==> src/rtl/easyaxi_rd_mst.sv <==
// easyaxi_rd_mst: AXI read master issuing AR bursts and checking in-order R responses
`ifndef AXI_ADDR_W
`define AXI_ADDR_W 32
`endif
`ifndef AXI_DATA_W
`define AXI_DATA_W 32
`endif
`ifndef AXI_ID_W
`define AXI_ID_W 4
`endif
`ifndef AXI_LEN_W
`define AXI_LEN_W 8
`endif
`ifndef AXI_SIZE_W
`define AXI_SIZE_W 3
`endif
`ifndef AXI_BURST_W
`define AXI_BURST_W 2
`endif
`ifndef AXI_RESP_W
`define AXI_RESP_W 2
`endif

module easyaxi_rd_mst #(
  parameter int OST_DEPTH = 16,
  parameter int MAX_LEN   = 8
) (
  input  logic                       clk,
  input  logic                       rst,
  input  logic                       enable,
  input  logic                       cmd_valid,
  output logic                       cmd_ready,
  input  logic [`AXI_ADDR_W-1:0]     cmd_addr,
  input  logic [`AXI_LEN_W-1:0]      cmd_len,
  input  logic [`AXI_SIZE_W-1:0]     cmd_size,
  input  logic [`AXI_BURST_W-1:0]    cmd_burst,
  output logic                       axi_mst_arvalid,
  output logic [`AXI_ID_W-1:0]       axi_mst_arid,
  output logic [`AXI_ADDR_W-1:0]     axi_mst_araddr,
  output logic [`AXI_LEN_W-1:0]      axi_mst_arlen,
  output logic [`AXI_SIZE_W-1:0]     axi_mst_arsize,
  output logic [`AXI_BURST_W-1:0]    axi_mst_arburst,
  input  logic                       axi_mst_arready,
  input  logic                       axi_mst_rvalid,
  input  logic [`AXI_ID_W-1:0]       axi_mst_rid,
  input  logic [`AXI_DATA_W-1:0]     axi_mst_rdata,
  input  logic [`AXI_RESP_W-1:0]     axi_mst_rresp,
  input  logic                       axi_mst_rlast,
  output logic                       axi_mst_rready,
  output logic                       dat_valid,
  input  logic                       dat_ready,
  output logic [`AXI_ID_W-1:0]       dat_id,
  output logic [`AXI_DATA_W-1:0]     dat_data,
  output logic [`AXI_RESP_W-1:0]     dat_resp,
  output logic                       dat_last,
  output logic [$clog2(OST_DEPTH):0] ost_cnt,
  output logic                       prot_err
);
  localparam int PW = $clog2(OST_DEPTH);
  localparam int CW = PW + 1;
  localparam int IW = `AXI_ID_W;
  localparam int LW = `AXI_LEN_W;
  localparam int AW = `AXI_ADDR_W;
  localparam int SW = `AXI_SIZE_W;
  localparam int BW = `AXI_BURST_W;
  localparam int PLW = IW + AW + LW + SW + BW;
  logic           arvalid_q, arvalid_d;
  logic [PLW-1:0] ar_q, ar_d;
  logic [IW-1:0]  id_q, id_d;
  logic [CW-1:0]  ost_q, ost_d;
  logic [PW-1:0]  wr_q, wr_d, rd_q, rd_d;
  logic [LW-1:0]  beat_q, beat_d;
  logic           prot_err_q, prot_err_d;
  logic [IW+LW-1:0] mem_q [OST_DEPTH];
  logic accept, ar_hs, r_hs, empty, at_end, pop, bad;
  logic [IW-1:0] head_id;
  logic [LW-1:0] head_len;
  assign {axi_mst_arid, axi_mst_araddr, axi_mst_arlen, axi_mst_arsize, axi_mst_arburst} = ar_q;
  assign axi_mst_arvalid = arvalid_q;
  assign axi_mst_rready = dat_ready;
  assign dat_valid = axi_mst_rvalid;
  assign dat_id = axi_mst_rid;
  assign dat_data = axi_mst_rdata;
  assign dat_resp = axi_mst_rresp;
  assign dat_last = axi_mst_rlast;
  assign ost_cnt = ost_q;
  assign prot_err = prot_err_q;
  // Handshakes, head-of-FIFO decode and beat checks; the FIFO occupancy equals ost_cnt
  always_comb begin
    cmd_ready = enable & (~arvalid_q | axi_mst_arready) & (ost_q < CW'(OST_DEPTH)) & (cmd_len < LW'(MAX_LEN));
    accept = cmd_valid & cmd_ready;
    ar_hs = arvalid_q & axi_mst_arready;
    r_hs = axi_mst_rvalid & dat_ready;
    empty = ost_q == '0;
    {head_id, head_len} = mem_q[rd_q];
    at_end = beat_q == head_len;
    pop = r_hs & ~empty & (axi_mst_rlast | at_end);
    bad = r_hs & (empty | (axi_mst_rid != head_id) | (axi_mst_rlast != at_end));
    arvalid_d = accept | (arvalid_q & ~ar_hs);
    ar_d = accept ? {id_q, cmd_addr, cmd_len, cmd_size, cmd_burst} : ar_q;
    id_d = id_q + IW'(accept);
    ost_d = ost_q + CW'(accept) - CW'(pop);
    wr_d = wr_q + PW'(accept);
    rd_d = rd_q + PW'(pop);
    beat_d = r_hs ? ((axi_mst_rlast | pop) ? '0 : beat_q + 1'b1) : beat_q;
    prot_err_d = prot_err_q | bad;
  end
  // State registers with synchronous reset
  always_ff @(posedge clk) begin
    if (rst) begin
      arvalid_q <= 1'b0;
      ar_q <= '0;
      id_q <= '0;
      ost_q <= '0;
      wr_q <= '0;
      rd_q <= '0;
      beat_q <= '0;
      prot_err_q <= 1'b0;
    end else begin
      arvalid_q <= arvalid_d;
      ar_q <= ar_d;
      id_q <= id_d;
      ost_q <= ost_d;
      wr_q <= wr_d;
      rd_q <= rd_d;
      beat_q <= beat_d;
      prot_err_q <= prot_err_d;
    end
  end
  // Expected-burst storage: {id, len} written at command accept
  always_ff @(posedge clk) begin
    if (accept) mem_q[wr_q] <= {id_q, cmd_len};
  end
endmodule
==> config.mk <==
export PLATFORM = ihp-sg13g2
export DESIGN_NAME = easyaxi_rd_mst
export DESIGN_NICKNAME = d
export VERILOG_FILES = /design/src/rtl/easyaxi_rd_mst.sv
export SDC_FILE = /design/constraint.sdc
export NUM_CORES = 1
export LEC_CHECK = 0
export BUFFER_PORTS_ARGS = -buffer_cell sg13g2_buf_2
export CORE_MARGIN = 20
export CORE_UTILIZATION = 25
export CTS_CLUSTER_DIAMETER = 50
export CTS_CLUSTER_SIZE = 7
export DETAILED_ROUTE_END_ITERATION = 16
export HOLD_SLACK_MARGIN = 0.02
export PLACE_DENSITY = 0.5
export SKIP_LAST_GASP = 1
export SYNTH_ARGS = -nofsm -noshare
export SYNTH_HDL_FRONTEND = slang
export SYNTH_SLANG_ARGS = --single-unit
==> constraint.sdc <==
create_clock -name clk -period 2.5 [get_ports clk]
set_input_delay 0.125 -clock clk [delete_from_list [all_inputs] [get_ports clk]]
set_output_delay 0.125 -clock clk [all_outputs]
set_load 0.005 [all_outputs]
==> flow_metrics.tcl, run 1 <==
set metrics [dict create \
    status "complete, no violations" \
    wl_per_cell_um 29.75 \
    clk_latency_ns 0.28 \
    cts_sinks 268 \
    initialDrtViolationCount 202 \
    nFillCells 5531 \
    n_antenna_cell 0 \
    ir_drop_mv 6.973 \
    via_per_inst 5.354 \
    die_h_um 339.2 \
    skew_ns 0.008313 \
    ant_nets 0 \
    end_kind "flip-flop" \
    die_area_sq_um 115100 \
    cts_tree "done" \
    drv_cap 0 \
    finalCritPeriodShare_pct 89.31 \
    grt_pass1_vias 8804 \
    rsz0062_at_grt "no" \
    root_buffer "buf_16" \
    synth_ff_type "dfrbpq_1" \
    hold_path_class "input port to flip-flop" \
    rows 78 \
    clk_pin_slew_ns 0.02 \
    finalSetupViolations 0 \
    fin_tns_setup_ns 0 \
    antenna_found_initial 0 \
    grt_pass1_wl_um 66070 \
    ys_types 33 \
    place_hpwl_um 33570 \
    io_pins 189 \
    ys_top_cells_by_area "dfrbpq_1 59%, mux2_1 12%, mux4_1 8.3%, nand2_1 3.3%, buf_1 3.0%" \
    ys_ff_latch 268 \
    grt_max_degree 9 \
    globalRoute.totalOverflow 0 \
    die_w_um 339.2 \
    finalMaxSlewViolations 0 \
    initial_core_util_pct 25.42 \
    utilization_pct 33.20 \
    syn_inst 981 \
    synth_area_leader_cell "dfrbpq_1" \
    core-area_sq_um 88030 \
    synth_top_area_share_pct 58.67 \
    area_delta_synth_final_pct 30.59 \
    total_power_mw 12.00 \
    cp-start-kind "flip-flop" \
    drt-metal2-wl_um 21040 \
    routabilityCongestion 0.5797 \
    taps 0 \
    postSynthAreaPerCell_sq_um 22.81 \
    slew_headroom_pct 77.48 \
    tightest_slew_ns 0.5647 \
    power.density_nw_per_um2 410.5 \
    cts_buffers 58 \
    fin_crit_ns 2.233 \
    post-synth-top-count-cell "dfrbpq_1" \
    drc 0 \
    ys_seq_area_share_pct 58.67 \
    final_hold_viol_count 0 \
    required_ns 2.64 \
    drv_fanout 0 \
    cts_buffer_depth 3 \
    max_freq_mhz 447.9 \
    yosys_warnings 1 \
    num_vias 7951 \
    io_buffers 120 \
    arrival_ns 2.37 \
    leakage_nw 3875 \
    crit_fanout 8 \
    totalWireLength_um 44180 \
    drtPass1Iterations 4 \
    layout.nets 1543 \
    synth_commonest_cells "268 x dfrbpq_1, 144 x mux2_1, 101 x nand2_1" \
    cts_max_level 3 \
    metal3_length_um 22800 \
    netlist_area_sq_um 22380 \
    layout-drive-gt1-share_pct 15.96 \
    dr_wl_metal4_um 331 \
    gr-usage-all-layers_pct 5.004 \
    path_class "flip-flop to flip-flop" \
]
==> placed cells by master (no fill, tap or decap), drive strengths merged <==
cell type	synthesis	final
a21o	3	3
a21oi	51	51
a221oi	4	4
and2	31	31
buf	126	309
dfrbpq	268	268
dlygate4sd3	0	39
inv	10	25
mux2	144	144
mux4	49	49
nand2	101	101
nand2b	10	10
nand3	8	8
nand3b	3	3
nand4	7	7
nor2	42	42
nor2b	65	65
nor3	7	7
nor4	6	6
o21ai	8	8
or2	1	1
or3	1	1
or4	3	3
tiehi	1	268
xnor2	24	24
xor2	8	8
==> critical path, cell delays in order (launching register included) <==
cell      delay, ns
dfrbpq_2       0.28
buf_2          0.18
buf_4          0.15
buf_2          0.12
mux4_1         0.14
mux2_1         0.14
and2_1         0.09
a221oi_1       0.18
or4_1          0.20
a21o_1         0.21
buf_1          0.16
nand3_1        0.10
a221oi_1       0.14
==> stage by stage <==
stage	instances	area (sq um)	hold slack, ns	worst slack [ns]
2_1_floorplan	1248	24320	0.2308	0.6232
3_3_place_gp	1353	25150	0.2500	0.1416
3_5_place_dp	1353	25150	0.2500	0.1272
4_1_cts	1485	29220	0.02620	0.1234
5_1_grt	1485	29220	0.03952	0.1075
6_report	1485	29220	0.07019	0.2673
==> flip-flops by register name, indices dropped and copies added, names as in the netlist <==
signal,count
ar_q,49
axi_mst_arvalid,1
beat_q,8
id_q,4
mem_q,192
ost_cnt,5
prot_err,1
rd_q,4
wr_q,4
==> cell families after synthesis <==
logic type	Yosys count	synth area share (%)
buffers and inverters	136	5.529
xor gates and xnor gates	32	2.076
and+or+nand+nor	285	10.83
AOI/OAI and AO/OA	66	2.846
other	1	0.03243
DFF	268	58.67
muxes	193	20.02
==> where the power goes <==
part	total, mW	internal, mW	switching, mW
Combinational	0.225	0.104	0.120
Sequential	5.84	5.83	0.00656
Clock	5.94	4.28	1.65
Total	12.0	10.2	1.78
==> final timing paths <==
| kind | start | endpoint | slack (ns) | cells past startpoint |
|---|---|---|---|---|
| worst max register to register | rd_q[0]$_SDFF_PP0_ | ost_cnt[2]$_SDFF_PP0_ | 0.27 | 12 |
| worst min register to register | ar_q[11]$_SDFFE_PP0P_ | ar_q[11]$_SDFFE_PP0P_ | 0.27 | 1 |
| worst max-delay path | rd_q[0]$_SDFF_PP0_ | ost_cnt[2]$_SDFF_PP0_ | 0.27 | 12 |
| worst min-delay path | axi_mst_arready | axi_mst_arvalid$_SDFF_PP0_ | 0.07 | 3 |
==> cell type report <==
class                           count  area, sq um  area share [%]
Sequential cell                   268        13130           44.94
Multi-Input combinational cell    576         8005           27.39
Clock buffer                       78         3342           11.44
Timing Repair Buffer              270         2651           9.071
Tie cell                          268         1945           6.656
Clock inverter                     15        92.53          0.3166
Inverter                           10        56.25          0.1925
==> metal layers <==
| layer | vias to the layer above | global-route usage, % | part of all wire (%) |
|---|---|---|---|
| Metal2 | 3596 | 10.59 | 48 |
| Metal3 | 53 | 9.387 | 52 |
| Metal4 | 2 | 0.1135 | 0.75 |
| Metal1 | 4300 | - | - |
| Metal5 | - | 0 | 0.0068 |
==> what timing repair did <==
item,4_1_cts,5_1_grt
hold endpoints to repair,39,0
endpoints found under the setup margin,0,2
setup buffers,0,0
gates resized for setup,0,2
hold buffers,39,0
Power figures use the tool's default switching activity.
==> inputs of run 2 (changes only) <==
--- a/config.mk
+++ b/config.mk
@@ -12,7 +12,8 @@
 export CTS_CLUSTER_SIZE = 7
 export DETAILED_ROUTE_END_ITERATION = 16
 export HOLD_SLACK_MARGIN = 0.02
-export PLACE_DENSITY = 0.5
+export MAX_ROUTING_LAYER = Metal4
+export PLACE_DENSITY = 0.41
 export SKIP_LAST_GASP = 1
 export SYNTH_ARGS = -nofsm -noshare
 export SYNTH_HDL_FRONTEND = slang
==> flow_metrics.tcl, run 2 (synthesis results as in run 1) <==
set metrics [dict create \
    status "complete, no violations" \
    die_w_um 339.2 \
    final_cell_count_no_fill 1488 \
    clockPowerShare_pct 48.7 \
    io_buffers 120 \
    drv_cap 0 \
    rows 78 \
    finalCritPeriodShare_pct 91.46 \
    required_ns 2.64 \
    place_ws_ns 0.07281 \
    routabilityCongestion 0.6910 \
    cp-start-kind "flip-flop" \
    fin_crit_ns 2.286 \
    initial_core_util_pct 25.42 \
    via_per_inst 5.304 \
    rsz0062_at_grt "yes" \
    drv_fanout 0 \
    fin_ws_ns 0.2136 \
    cts_sinks 268 \
    timing.hold.ws_ns 0.06796 \
    clk_latency_ns 0.28 \
    cts_buffer_depth 3 \
    n_antenna_cell 0 \
    wl_per_cell_um 31.92 \
    path_class "flip-flop to flip-flop" \
    num_vias 7892 \
    final_hold_viol_count 0 \
    end_kind "flip-flop" \
    regMostFlops "mem_q" \
    clk_pin_slew_ns 0.02 \
    slowest_stage "dfrbpq_1" \
    max_freq_mhz 437.4 \
    metal3_length_um 23880 \
    dr_wl_metal4_um 391 \
    arrival_ns 2.43 \
    p_int_mw 10.01 \
    crit_chain "buf_2 -> buf_2 -> mux4_1 -> mux2_1 -> xnor2_1 -> a221oi_1 -> or4_1 -> a21o_2 -> buf_1 -> nand3_1 -> a221oi_1" \
    drtPass1Iterations 4 \
    skew_ns 0.007496 \
    utilization_pct 33.04 \
    leakage_nw 3868 \
    cts_tree "done" \
    ir_drop_mv 5.424 \
    crit_fanout 8 \
    globalRoute.totalOverflow 0 \
    cts_buffers 61 \
    layout.nets 1541 \
    grt_pass1_vias 8831 \
    p_switching_mw 1.802 \
    drt-metal2-wl_um 23220 \
    place_hpwl_um 35320 \
    critical-path-max-stage-delay_ns 0.24 \
    root_buffer "buf_16" \
    core-area_sq_um 88030 \
    die_area_sq_um 115100 \
    initialDrtViolationCount 278 \
    dp_cells 1349 \
    power.density_nw_per_um2 406.1 \
    finalSetupViolations 0 \
    tightest_slew_ns 0.4330 \
    swShare_pct 15.25 \
    final_cell_mix "268 x dfrbpq_1, 268 x tiehi, 144 x mux2_1" \
    seqPwrFrac_pct 49.4 \
    io_pins 189 \
    cts_max_level 3 \
    top_layer "Metal4" \
    pwr-share-comb_pct 1.9 \
    drc 0 \
    post-cts-setup-buffers 0 \
    grt_max_degree 9 \
    slew_headroom_pct 82.73 \
    die_h_um 339.2 \
    top_regs "mem_q x192, ar_q x49, beat_q x8" \
    largest_register_ff_count 192 \
    hold_path_class "input port to flip-flop" \
    layout-drive-gt1-share_pct 16.13 \
    gr-usage-all-layers_pct 7.498 \
    area_delta_synth_final_pct 29.97 \
    grt_pass1_wl_um 69520 \
    ant_nets 0 \
    taps 0 \
    finalMaxSlewViolations 0 \
    antenna_found_initial 0 \
    totalWireLength_um 47500 \
]
-- run 2: changes by cell type in the layout (fill, tap and decap cells not counted), moves of 2 or more --
cell | before | now
buf_1 | 87 | 84
buf_16 | 69 | 65
buf_4 | 6 | 2
buf_8 | 12 | 14
dfrbpq_1 | 266 | 268
dfrbpq_2 | 2 | 0
inv_1 | 18 | 21
inv_2 | 7 | 15
-- run 2: through the flow --
step / setup TNS [ns] / instance area, sq um / power [mW]
5_1_grt: -0.001618 / 29090 / 12.11
3_5_place_dp: 0 / 25120 / 6.069
4_1_cts: 0 / 29080 / 11.89
6_report: 0 / 29090 / 11.81
3_3_place_gp: 0 / 25120 / 6.070
2_1_floorplan: 0 / 24320 / 6.017
-- run 2: area by class of cell --
class / instances / area (sq um)
Inverter: 10 / 56.25
Tie cell: 268 / 1945
Timing Repair Buffer: 265 / 2611
Multi-Input combinational cell: 576 / 8007
Sequential cell: 268 / 13130
Clock inverter: 27 / 177.8
Clock buffer: 74 / 3161
Fill cell: 5608 / 58940
-- run 2: path summary, 6_finish.rpt --
kind	start	end	slack, ns	cells past startpoint
worst max-delay path	rd_q[0]$_SDFF_PP0_	ost_cnt[2]$_SDFF_PP0_	0.21	11
worst min register to register	mem_q[0][5]$_DFFE_PP_	mem_q[0][5]$_DFFE_PP_	0.27	1
worst min-delay path	axi_mst_arready	axi_mst_arvalid$_SDFF_PP0_	0.07	3
worst max register to register	rd_q[0]$_SDFF_PP0_	ost_cnt[2]$_SDFF_PP0_	0.21	11
-- run 2: repair_timing --
item	CTS	global route
endpoints found under the hold margin	38	0
hold buffers	38	0
gates resized for setup	0	2
endpoints found under the setup margin	0	4
-- run 2: power by group through the flow --
stage	Clock [mW]	Sequential [mW]	Combinational, mW
global placement	0	5.88	0.189
floorplan	0	5.88	0.140
finish	5.75	5.84	0.227
detailed placement	0	5.88	0.188
CTS	5.82	5.84	0.226
global route	6.02	5.84	0.256
-- run 2: worst max-delay path: cells and delay by family, from the launching register on --
family | cells | cell delay [ns]
buffers and inverters | 3 | 0.56
AOI/OAI and AO/OA | 3 | 0.55
muxes | 2 | 0.36
and+or+nand+nor | 2 | 0.29
DFF | 1 | 0.24
xor gates and xnor gates | 1 | 0.12
-- run 2: layer usage --
| layer | up-vias | GRT usage [%] |
|---|---|---|
| Metal4 | 0 | 0.03295 |
| Metal2 | 3529 | 11.82 |
| Metal3 | 55 | 9.990 |
| Metal5 | - | - |
| Metal1 | 4308 | - |
